--- config.mk ---
export PLATFORM = asap7
export DESIGN_NAME = if_id_reg_flat
export DESIGN_NICKNAME = d
export VERILOG_FILES = /design/src/rtl/cpu_pkg.sv /design/src/rtl/if_id_reg_if.sv /design/src/rtl/if_id_reg_fetch_exc_check.sv /design/src/rtl/if_id_reg.sv /design/src/flat_wrapper.sv
export SDC_FILE = /design/constraint.sdc
export NUM_CORES = 1
export LEC_CHECK = 0
export BUFFER_PORTS_ARGS = -buffer_cell BUFx2_ASAP7_75t_R
export CAP_MARGIN = 30
export CORE_MARGIN = 1
export CORE_UTILIZATION = 40
export CORNER = TC
export CTS_CLUSTER_SIZE = 16
export DETAILED_ROUTE_END_ITERATION = 8
export GPL_ROUTABILITY_DRIVEN = 0
export PLACE_DENSITY = 0.79
export SLEW_MARGIN = 20
export SYNTH_ARGS = -nofsm -noshare
export SYNTH_HDL_FRONTEND = slang
export SYNTH_HIERARCHICAL = 1
export SYNTH_MINIMUM_KEEP_SIZE = 0
export SYNTH_SLANG_ARGS = --single-unit
--- constraint.sdc ---
# times in ps, capacitances in fF
create_clock -name clk -period 350 [get_ports clk]
set_input_delay 35 -clock clk [delete_from_list [all_inputs] [get_ports clk]]
set_output_delay 35 -clock clk [all_outputs]
set_load 0.5 [all_outputs]
--- src/rtl/cpu_pkg.sv ---
// Shared CPU constants: reset/handler PCs, instruction-memory window,
// CP0 ExcCode values, and the IF/ID register payload type.
package cpu_pkg;

  localparam int PC_W  = 32;
  localparam int EXC_W = 5;

  localparam logic [PC_W-1:0] PC_DEFAULT  = 32'h0000_3000;
  localparam logic [PC_W-1:0] EXC_HANDLER = 32'h0000_4180;
  localparam logic [PC_W-1:0] IM_BASE     = 32'h0000_3000;
  localparam logic [PC_W-1:0] IM_LIMIT    = 32'h0000_6FFF;

  localparam logic [EXC_W-1:0] EXC_NONE = 5'd0;
  localparam logic [EXC_W-1:0] EXC_INT  = 5'd0;
  localparam logic [EXC_W-1:0] EXC_ADEL = 5'd4;
  localparam logic [EXC_W-1:0] EXC_ADES = 5'd5;
  localparam logic [EXC_W-1:0] EXC_RI   = 5'd10;
  localparam logic [EXC_W-1:0] EXC_OV   = 5'd12;

  // Everything decode sees from the IF/ID boundary
  typedef struct packed {
    logic [PC_W-1:0]  pc;
    logic [31:0]      instr;
    logic [EXC_W-1:0] exccode;
    logic             bd;
    logic             valid;
  } id_regs_t;

  localparam id_regs_t ID_RESET = '{
    pc:      PC_DEFAULT,
    instr:   32'h0,
    exccode: EXC_NONE,
    bd:      1'b0,
    valid:   1'b0
  };

endpackage

--- src/rtl/if_id_reg_if.sv ---
// IF/ID boundary bundle: hazard controls, fetch-side inputs, decode-side outputs.
// Optional IFID_STAT_EN adds the two statistics counters.
interface if_id_reg_if;
  import cpu_pkg::*;

  logic             stall;
  logic             flush_exc;
  logic             eret_flush;
  logic [PC_W-1:0]  if_pc;
  logic [31:0]      if_instr;
  logic             if_bd;
  logic [PC_W-1:0]  id_pc;
  logic [31:0]      id_instr;
  logic [EXC_W-1:0] id_exccode;
  logic             id_bd;
  logic             id_valid;
`ifdef IFID_STAT_EN
  logic [31:0]      stat_fetched;
  logic [31:0]      stat_stalls;
`endif

  // Pipeline-register view
  modport slave (
    input  stall, flush_exc, eret_flush, if_pc, if_instr, if_bd,
`ifdef IFID_STAT_EN
    output stat_fetched, stat_stalls,
`endif
    output id_pc, id_instr, id_exccode, id_bd, id_valid
  );

  // Fetch/hazard/decode view
  modport master (
    output stall, flush_exc, eret_flush, if_pc, if_instr, if_bd,
`ifdef IFID_STAT_EN
    input  stat_fetched, stat_stalls,
`endif
    input  id_pc, id_instr, id_exccode, id_bd, id_valid
  );
endinterface

--- src/rtl/if_id_reg_fetch_exc_check.sv ---
// Address-error check: alignment plus an inclusive legal window, unsigned.
// Reused for M-stage load/store checks by overriding the window, alignment
// mask and the code to report (AdEL/AdES).
module fetch_exc_check
  import cpu_pkg::*;
#(
  parameter logic [PC_W-1:0]  BASE       = IM_BASE,
  parameter logic [PC_W-1:0]  LIMIT      = IM_LIMIT,
  parameter logic [1:0]       ALIGN_MASK = 2'b11,
  parameter logic [EXC_W-1:0] CODE       = EXC_ADEL
) (
  input  logic [PC_W-1:0]  addr,
  output logic             err,
  output logic [EXC_W-1:0] exccode
);

  // Misaligned or outside [BASE, LIMIT] raises the configured code
  always_comb begin
    err     = (|(addr[1:0] & ALIGN_MASK)) | (addr < BASE) | (addr > LIMIT);
    exccode = err ? CODE : EXC_NONE;
  end

endmodule

--- src/rtl/if_id_reg.sv ---
// IF/ID pipeline register with AdEL tagging, stall and two flush sources.
// Edge priority: reset > flush_exc > stall > eret_flush > load.
// Optional macro IFID_STAT_EN: stat_fetched / stat_stalls counters.
module if_id_reg
  import cpu_pkg::PC_W, cpu_pkg::EXC_W, cpu_pkg::EXC_NONE,
         cpu_pkg::id_regs_t, cpu_pkg::ID_RESET;
#(
  parameter logic [PC_W-1:0] IM_BASE    = cpu_pkg::IM_BASE,
  parameter logic [PC_W-1:0] IM_LIMIT   = cpu_pkg::IM_LIMIT,
  parameter logic [PC_W-1:0] HANDLER_PC = cpu_pkg::EXC_HANDLER
) (
  input logic         clk,
  input logic         reset,
  if_id_reg_if.slave  bus
);

  // Initialiser doubles as the power-up state so sim starts out of reset values
  id_regs_t         q = ID_RESET;
  id_regs_t         d;
  logic             adel;
  logic [EXC_W-1:0] adel_code;
  logic             load_en;

  fetch_exc_check #(
    .BASE  (IM_BASE),
    .LIMIT (IM_LIMIT)
  ) u_chk (
    .addr    (bus.if_pc),
    .err     (adel),
    .exccode (adel_code)
  );

  assign load_en = ~bus.flush_exc & ~bus.stall & ~bus.eret_flush;

  // Next-state select; eret squash drops a wrong-path AdEL on the floor
  always_comb begin
    d = q;
    if (bus.flush_exc)
      d = '{pc: HANDLER_PC, instr: 32'h0, exccode: EXC_NONE, bd: 1'b0, valid: 1'b0};
    else if (bus.stall)
      d = q;
    else if (bus.eret_flush)
      d = '{pc: bus.if_pc, instr: 32'h0, exccode: EXC_NONE, bd: 1'b0, valid: 1'b0};
    else if (adel)
      d = '{pc: bus.if_pc, instr: 32'h0, exccode: adel_code, bd: bus.if_bd, valid: 1'b1};
    else
      d = '{pc: bus.if_pc, instr: bus.if_instr, exccode: EXC_NONE, bd: bus.if_bd, valid: 1'b1};
  end

  // Register update, synchronous reset wins over everything
  always_ff @(posedge clk) begin
    if (reset) q <= ID_RESET;
    else       q <= d;
  end

  assign bus.id_pc      = q.pc;
  assign bus.id_instr   = q.instr;
  assign bus.id_exccode = q.exccode;
  assign bus.id_bd      = q.bd;
  assign bus.id_valid   = q.valid;

`ifdef IFID_STAT_EN
  logic [31:0] fetch_cnt = '0;
  logic [31:0] stall_cnt = '0;

  // Free-running wrap counters of good loads and effective stall edges
  always_ff @(posedge clk) begin
    if (reset) begin
      fetch_cnt <= '0;
      stall_cnt <= '0;
    end else begin
      if (load_en & ~adel)               fetch_cnt <= fetch_cnt + 32'd1;
      if (bus.stall & ~bus.flush_exc)    stall_cnt <= stall_cnt + 32'd1;
    end
  end

  assign bus.stat_fetched = fetch_cnt;
  assign bus.stat_stalls  = stall_cnt;
`else
  logic unused_load_en;
  assign unused_load_en = load_en;
`endif

endmodule
--- src/flat_wrapper.sv ---
// flat-port wrapper written by rule: the top's interface ports become plain ports
module if_id_reg_flat import cpu_pkg::PC_W, cpu_pkg::EXC_W, cpu_pkg::EXC_NONE,
         cpu_pkg::id_regs_t, cpu_pkg::ID_RESET;
#(
  parameter logic [PC_W-1:0] IM_BASE    = cpu_pkg::IM_BASE,
  parameter logic [PC_W-1:0] IM_LIMIT   = cpu_pkg::IM_LIMIT,
  parameter logic [PC_W-1:0] HANDLER_PC = cpu_pkg::EXC_HANDLER
)
  (clk, reset, bus_stall, bus_flush_exc, bus_eret_flush, bus_if_pc, bus_if_instr, bus_if_bd, bus_id_pc, bus_id_instr, bus_id_exccode, bus_id_bd, bus_id_valid);
  if_id_reg_if bus_i ();
  input logic clk;
  input logic reset;
  input wire logic [$bits(bus_i.stall)-1:0] bus_stall;
  input wire logic [$bits(bus_i.flush_exc)-1:0] bus_flush_exc;
  input wire logic [$bits(bus_i.eret_flush)-1:0] bus_eret_flush;
  input wire logic [$bits(bus_i.if_pc)-1:0] bus_if_pc;
  input wire logic [$bits(bus_i.if_instr)-1:0] bus_if_instr;
  input wire logic [$bits(bus_i.if_bd)-1:0] bus_if_bd;
  output wire logic [$bits(bus_i.id_pc)-1:0] bus_id_pc;
  output wire logic [$bits(bus_i.id_instr)-1:0] bus_id_instr;
  output wire logic [$bits(bus_i.id_exccode)-1:0] bus_id_exccode;
  output wire logic [$bits(bus_i.id_bd)-1:0] bus_id_bd;
  output wire logic [$bits(bus_i.id_valid)-1:0] bus_id_valid;
  assign bus_i.stall = bus_stall;
  assign bus_i.flush_exc = bus_flush_exc;
  assign bus_i.eret_flush = bus_eret_flush;
  assign bus_i.if_pc = bus_if_pc;
  assign bus_i.if_instr = bus_if_instr;
  assign bus_i.if_bd = bus_if_bd;
  assign bus_id_pc = bus_i.id_pc;
  assign bus_id_instr = bus_i.id_instr;
  assign bus_id_exccode = bus_i.id_exccode;
  assign bus_id_bd = bus_i.id_bd;
  assign bus_id_valid = bus_i.id_valid;
  if_id_reg #(.IM_BASE(IM_BASE), .IM_LIMIT(IM_LIMIT), .HANDLER_PC(HANDLER_PC)) u_core (.clk(clk), .reset(reset), .bus(bus_i));
endmodule
Word level (Yosys, flattened, before mapping)
Cells that the tools add are included.

word-level totals
  input port bits = 70
  output and inout port bits = 71
  logic and storage cells = 17
  bits in registers = 71

cells by class
  mux-type cells = 4
  bitwise operators = 2
  equality and inequality tests = 1
  $lt $le $gt $ge = 2
  reductions and logical operators = 2

operators by type and width
  kind                                                           count
  2-to-1 mux 54 bit                                              2
  2-to-1 mux 39 bit                                              2
  > comparator 32 x 15 -> 1 bit (second input constant)          1
  less-than comparator 32 x 14 -> 1 bit (second input constant)  1
  OR reduction 2 bit                                             2
  inequality test 2 x 1 -> 1 bit (second input constant)         1
  OR 1 bit                                                       2

Depth between registers and ports, before layout
Gate-level depths: netlist of the first run.

  depth after elaboration = 7
  gate-level depth with buffers = 7
  mapped depth without buffers = 6

By module
Netlist of the first run, hierarchy kept.

by module, submodules not included
  module           sequential area each (um2)  area an instance (um2)  cells each  times used
  if_id_reg        20.704                      38.112                  281         1
  fetch_exc_check  0.000                       1.283                   14          1

Worst setup path before layout of the first run
Ideal clock, no wire load.

  path type = in2reg
  start point = input bus_if_pc[27]
  end point = register u_core.q, in the netlist u_core/bus.id_instr[23]
  buffers on the path = 1
  required time = 329.6 ps
  stages = 7
  path slack = 69.5 ps
  arrival = 260.1 ps
  setup time = 20.4 ps
  path through = OR4x1 -> OR5x1 -> OR4x1 -> INVx1 -> AND3x4 -> BUFx6f -> AO32x1

between the ends
  longest elaborated chain between the ends = 5
  elaborated cells on any way between the ends = 6
  classes of those cells = 2 x order compare; 2 x mux; 2 x bitwise

RTL lines
  what                                   line                             source
  from (decl)                            flat_wrapper.sv:16               input wire logic [$bits(bus_i.if_pc)-1:0] bus_if_pc;
  less-than comparator 32 x 14 -> 1 bit  if_id_reg_fetch_exc_check.sv:19  err = (|(addr[1:0] & ALIGN_MASK)) | (addr < BASE) | (addr > LIMIT);
  OR 1 bit                               if_id_reg_fetch_exc_check.sv:19
  OR 1 bit *                             if_id_reg_fetch_exc_check.sv:19
  via u_core.adel                        if_id_reg.sv:20                  logic adel;
  2-to-1 mux 39 bit *                    if_id_reg.sv:44                  else if (adel)
  2-to-1 mux 39 bit *                    if_id_reg.sv:42                  else if (bus.eret_flush)
  to (signal assigned)                   if_id_reg.sv:52                  if (reset) q <= ID_RESET;
  to (signal assigned)                   if_id_reg.sv:53                  else q <= d;
  to (decl)                              if_id_reg.sv:18                  id_regs_t q = ID_RESET;

Mark *: on every way through the listed nets, which the timed path passes. The rest lies on a longest branch.
A chain may end at the register's enable or synchronous reset.

Worst setup path after layout of the first run
  start point = input bus_if_pc[22]
  end point = register u_core.q, in the netlist u_core/bus.id_instr[7]

The elaborated chain is that of the path after synthesis.

==> results.ini, run 1 <==
[outcome]
status=complete, no violations

[pwr]
p_per_area_mw_per_mm2=8520
p_leak_nw=52.4
vdd_drop_max_mv=2.88
p_clk_share_pct=36.3
swShare_pct=22.4
comb_power_share_pct=13.0
internal-power_w=0.000375
switching_power_w=0.000108
pwr-share-seq_pct=50.8

[cts]
cts_root_buffer=BUFx2
clock_path_buffers=2
insertion_delay_ps=63
cts_tree=built
postCtsSetupBuffers=0
ctsResizeCount=0
cts_hold_buffers=35
clk_pin_slew_ps=32
cts_sinks=71
cts_buffers=9
h-tree-depth=3

[routing]
num_vias=3421
post_drt_via_cell_ratio=5.97
dr.first_iter.drc_count=116
drtAntennaViolNets=0
drc=0
wirelength_um=1010
wl_per_cell_um=1.77
drt-pass1-iter-count=4

[timing]
tightestPinTransition_ps=145
rsz0062_at_grt=no
finalSetupViolCount=0
relSlewSlack_pct=54.7
tns_ps=0
max_freq_mhz=3700
hold_viol_final=0
drv_slew=0
finalWorstPathRequiredPeriod_ps=270
finalCritPeriodShare_pct=77.1
skew_ps=0

[synth]
synth.top_cells.by_area=DFFHQNx1 (53%), AO32x1 (10%), INVx1 (8.3%)
synthSimpleGateAreaFrac_pct=11.1
synthesis.area_um2=39.4
synth_compound_area_share_pct=22.0
ys.flop_type=DFFHQNx1
yosys_warnings=34
synth.distinct_cells=20
yosysTopAreaCell=DFFHQNx1
synth-xor-area-share_pct=0.407
synth_comb_area_leader=compound AO/OA/AOI/OAI gates
avgSynthCellArea_um2=0.134
seq_area_frac_synth_pct=52.6
synth-seq-cells=71
synth_fa_ha_area_share_pct=0
synth_cells=295
async_reset_ff_share_pct=0
synth_top_area_share_pct=52.6

[critical_path]
worst-path-stages=8
ff2ff_path_depth=4
cp.buffers_inverters=3
crit_path_max_fanout=32
path_cells=BUFx2, BUFx2, OR4x1, OR5x1, OR4x1, INVx1, AND3x4, AO32x1
worst_ep_required_time_ps=397
slowest_delay_ps=55
path_delay_family=simple AND/OR/NAND/NOR gates
slowest_stage=OR4x1
end_kind=register
crit_type=in2reg
startpoint_type=input port
cp.arrival_ps=317

[placed_design]
placedInstanceArea_um2=49.9
place_hpwl_um=678
dpl.cell_count=489
numPortBuffers=140

[global_route]
overflow=0
grt_max_degree=65
grt_pass1_wl_um=1440
grt_pass1_vias=3268
globalRouteTotalUtil_pct=8.04

[final_layout]
utilization_pct=59.1
fillers=473
final_layout_size_suffix_gt1_share_pct=59.9
finalNetCount=566
stdcell_count=573
fin_area_um2=56.8
area_delta_synth_final_pct=44.1
antenna_cells=0

[floorplan]
start_util_pct=41.0
rows=36
die_w_um=11.9
io_pins=141
fp.dieH_um=11.9
die-area_um2=142
core_um2=96.1

[hold_path]
min_path_type=in2reg
holdPathStages=3

[job]
max-cap-violations=0

[synthesized netlist by cell type, types with 3 or more instances]
| cell type | count |
|---|---|
| AND2x2 | 12 |
| AO21x1 | 9 |
| AO22x2 | 3 |
| AO32x1 | 34 |
| BUFx2 | 16 |
| BUFx3 | 3 |
| BUFx6f | 5 |
| DFFHQNx1 | 71 |
| INVx1 | 75 |
| OA211x2 | 26 |
| OA21x2 | 3 |
| OR2x2 | 26 |
| OR4x1 | 5 |
[flip-flops by register name, indices dropped and copies added (netlist names)]
register and flops:
u_core/bus.id_instr 32, u_core/bus.id_pc 32, u_core/bus.id_exccode 5, u_core/bus.id_bd 1, u_core/bus.id_valid 1
[area by class of cell]
cell class,count,area [µm²],area share [%]
Sequential cell,71,20.7,36.5
Timing Repair Buffer,211,15.4,27.2
Multi-Input combinational cell,124,13.2,23.3
Inverter,75,3.28,5.78
Tap cell,72,2.10,3.70
Clock buffer,16,1.88,3.31
Tie cell,4,0.175,0.308
[kinds of logic (layout without fill, tap and decap cells)]
family,after synthesis,after routing
flip-flops,71,71
other,1,4
AND/OR/NAND/NOR,47,47
buffers and inverters,99,302
AO/OA/AOI/OAI,76,76
XOR/XNOR,1,1
[cell usage in the layout, fill, tap and decap left out, types with 2 or more instances in the layout]
cell and n:
AND2x2 12, AO21x1 9, AO22x2 3, AO32x1 34
BUFx10 2, BUFx2 219, BUFx3 3, BUFx4f 2
DFFHQNx1 71, INVx1 75, OA211x2 26, OA21x2 3
OR2x2 26, OR4x1 5, TIELOx1 4
[power by group through the flow]
stage / sequential, W / clock [W] / combinational [W]
2_1_floorplan: 0.000256 / 0 / 0.0000287
3_3_place_gp: 0.000256 / 0 / 0.0000490
3_5_place_dp: 0.000256 / 0 / 0.0000493
4_1_cts: 0.000246 / 0.000178 / 0.0000562
5_1_grt: 0.000246 / 0.000186 / 0.0000659
6_report: 0.000246 / 0.000175 / 0.0000628
[worst reg2reg max path: cells and delay by family (launching register included)]
family	cells	stage delay [ps]
DFF	1	54
AOI/OAI and AO/OA	2	36
buffers and inverters	1	14
and+or+nand+nor	1	21
[metal layers]
layer / vias up / share of wire (%) / global-route usage, % / wire length, µm
M7: - / 0 / 0 / 0
M6: 0 / 0 / 0 / 0
M5: 0 / 7.8 / 4.13 / 79
M4: 88 / 13 / 4.34 / 129
M3: 270 / 45 / 15.1 / 460
M2: 1689 / 34 / 16.1 / 344
M1: 1374 / - / - / -
[path summary, 6_finish.rpt]
kind | start | endpoint | slack [ps]
setup / recovery | bus_if_pc[22] | u_core/bus.id_instr[7] | 80
hold / removal | bus_if_pc[12] | u_core/bus.id_pc[12] | 9
setup reg to reg | u_core/bus.id_pc[13] | u_core/bus.id_pc[13] | 218
hold reg to reg | u_core/bus.id_exccode[2] | u_core/bus.id_exccode[2] | 62
[stage by stage]
step / hold WS [ps] / power, W / setup WS, ps
3_3_place_gp: 58.3 / 0.000305 / 33.9
6_report: 8.76 / 0.000484 / 80.0
2_1_floorplan: 40.7 / 0.000285 / 69.5
4_1_cts: 0.122 / 0.000480 / 102
3_5_place_dp: 58.6 / 0.000305 / 32.0
5_1_grt: 2.32 / 0.000497 / 76.0
Note: power is estimated with default switching activity, not from simulation.
==> run 2, diff against run 1 <==
- ABC_AREA: not set -> 1
- PLACE_DENSITY: 0.79 -> 0.78
- clock period: 350 -> 220 ps (I/O delays scaled with it)
==> results.ini, run 2 <==
[routing]
wl_per_cell_um=1.54
wirelength_um=1220
dr.first_iter.drc_count=54
post_drt_via_cell_ratio=5.47
num_vias=4335
drtAntennaViolNets=0
drc=0
drt-pass1-iter-count=4

[final_layout]
fin_area_um2=75.5
fillers=660
finalNetCount=771
layout_commonest_cell=BUFx2
final_cell_mix=BUFx2 (250), INVx1 (103), NAND2x1 (87)
final_layout_size_suffix_gt1_share_pct=41.4
antenna_cells=0
utilization_pct=55.7
area_delta_synth_final_pct=37.7

[critical_path]
slowest_delay_ps=62
r2r_slack_ps=97
cp.buffers_inverters=2
end_kind=output port
slowest_stage=DFFHQNx1
path_cells=INVx1, BUFx2
crit_type=reg2out
worst_ep_required_time_ps=198
cp.arrival_ps=158
crit_path_max_fanout=2
path_delay_family=flip-flops
startpoint_type=register

[timing]
rsz0062_at_grt=no
finalSetupViolCount=0
tightestPinTransition_ps=98.0
tns_ps=0
skew_ps=0
finalCritPeriodShare_pct=81.7
finalWorstPathRequiredPeriod_ps=180
relSlewSlack_pct=69.4
fin_ws_ps=40.2
hold_viol_final=0
drv_slew=0
holdWs_ps=9.41
max_freq_mhz=5560

[cts]
cts_buffers=9
clock_path_buffers=2
h-tree-depth=3
cts_tree=built
cts_hold_buffers=109
insertion_delay_ps=62
clk_pin_slew_ps=24
cts_sinks=71
cts_root_buffer=BUFx4
ctsResizeCount=0
postCtsSetupBuffers=0

[job]
max-cap-violations=0

[synth]
yosys-top-cells-count=INVx1 (103), NAND2x1 (87), NOR2x1 (72), DFFHQNx1 (71), AOI21x1 (47)
synth-seq-cells=71
seq_area_frac_synth_pct=37.8
yosysMostFrequentCell=INVx1
yosysTopAreaCell=DFFHQNx1
synth.distinct_cells=20
avgSynthCellArea_um2=0.120
synth_top_area_share_pct=37.8
ys.flop_type=DFFHQNx1
async_reset_ff_share_pct=0
synth_cells=456
synthesis.area_um2=54.8
synth.top_cells.by_area=DFFHQNx1 (38%), NAND2x1 (14%), NOR2x1 (11%)
yosys_warnings=34

[pwr]
pwr-share-seq_pct=50.2
swShare_pct=26.5
p_leak_nw=63.8
internal-power_w=0.000578
p_per_area_mw_per_mm2=10400
p_clk_share_pct=32.3
switching_power_w=0.000209
comb_power_share_pct=17.5
vdd_drop_max_mv=4.13

[floorplan]
start_util_pct=40.5
rows=43
io_pins=141
fp.dieH_um=13.7
die-area_um2=188
die_w_um=13.7
core_um2=135

[hold_path]
min_path_type=in2reg

[placed_design]
post-place-ws_ps=7.77
numPortBuffers=140
placedInstanceArea_um2=65.9
place_hpwl_um=825

[global_route]
grt_max_degree=56
grt_pass1_vias=4588
grt_pass1_wl_um=2010
globalRouteTotalUtil_pct=8.10
overflow=0

[outcome]
status=complete, no violations

## run 2: cell types whose count changed in the layout (fill, tap and decap cells not counted), sizes merged, moves of 27 or more
cell    delta
NAND2     +88
INV       +32
NOR2      +72
AOI21     +47
AO32      -34
BUF       +51
AOI211    +27
## run 2: kinds of logic (layout without fill, tap and decap cells)
group                  after synthesis  count (layout)  share of synthesized area, %
AND/OR/NAND/NOR                    171             171                          27.8
AO/OA/AOI/OAI                       75              75                          18.8
flip-flops                          71              71                          37.8
other                                1               4                        0.0798
buffers and inverters              138             385                          15.5
## run 2: metrics by stage
step	cells	total power [W]
after CTS	792	0.000792
after floorplan	459	0.000482
after global routing	792	0.000810
final	792	0.000787
after detailed placement	667	0.000515
after global placement	667	0.000515
## run 2: path summary, 6_finish.rpt
path                                              start                      end  cells after the start
worst max register to register  u_core/bus.id_instr[28]  u_core/bus.id_instr[28]                      4
worst max-delay path               u_core/bus.id_pc[16]            bus_id_pc[16]                      2
worst min-delay path                              reset      u_core/bus.id_valid                      4
worst min register to register     u_core/bus.id_pc[20]     u_core/bus.id_pc[20]                      1
## run 2: routing by layer
metal / track usage [%] / vias to the layer above / wire (µm)
M1: - / 1823 / -
M2: 15.4 / 2213 / 438
M3: 16.4 / 229 / 593
M4: 4.25 / 70 / 129
M5: 3.71 / 0 / 62
M6: 0 / 0 / 0
M7: 0 / - / 0
## run 2: layout make-up
| cell class | instances | area (µm²) | area share, % |
|---|---|---|---|
| Clock buffer | 14 | 1.50 | 1.99 |
| Clock inverter | 2 | 0.146 | 0.193 |
| Inverter | 105 | 4.64 | 6.14 |
| Multi-Input combinational cell | 246 | 25.6 | 33.9 |
| Sequential cell | 71 | 20.7 | 27.4 |
| Tap cell | 86 | 2.51 | 3.32 |
| Tie cell | 4 | 0.175 | 0.232 |
| Timing Repair Buffer | 264 | 20.2 | 26.8 |
## run 2: power by group through the flow
stage	clock, W	combinational [W]	sequential, W
after floorplan	0	0.0000720	0.000410
after global placement	0	0.000104	0.000410
after detailed placement	0	0.000105	0.000410
after CTS	0.000260	0.000137	0.000395
after global routing	0.000270	0.000145	0.000395
final	0.000255	0.000138	0.000395
## run 2: worst min-delay path: stages
cell,delay (ps)
BUFx2,13
BUFx2,22
NOR2x2,13
OA21x2,17
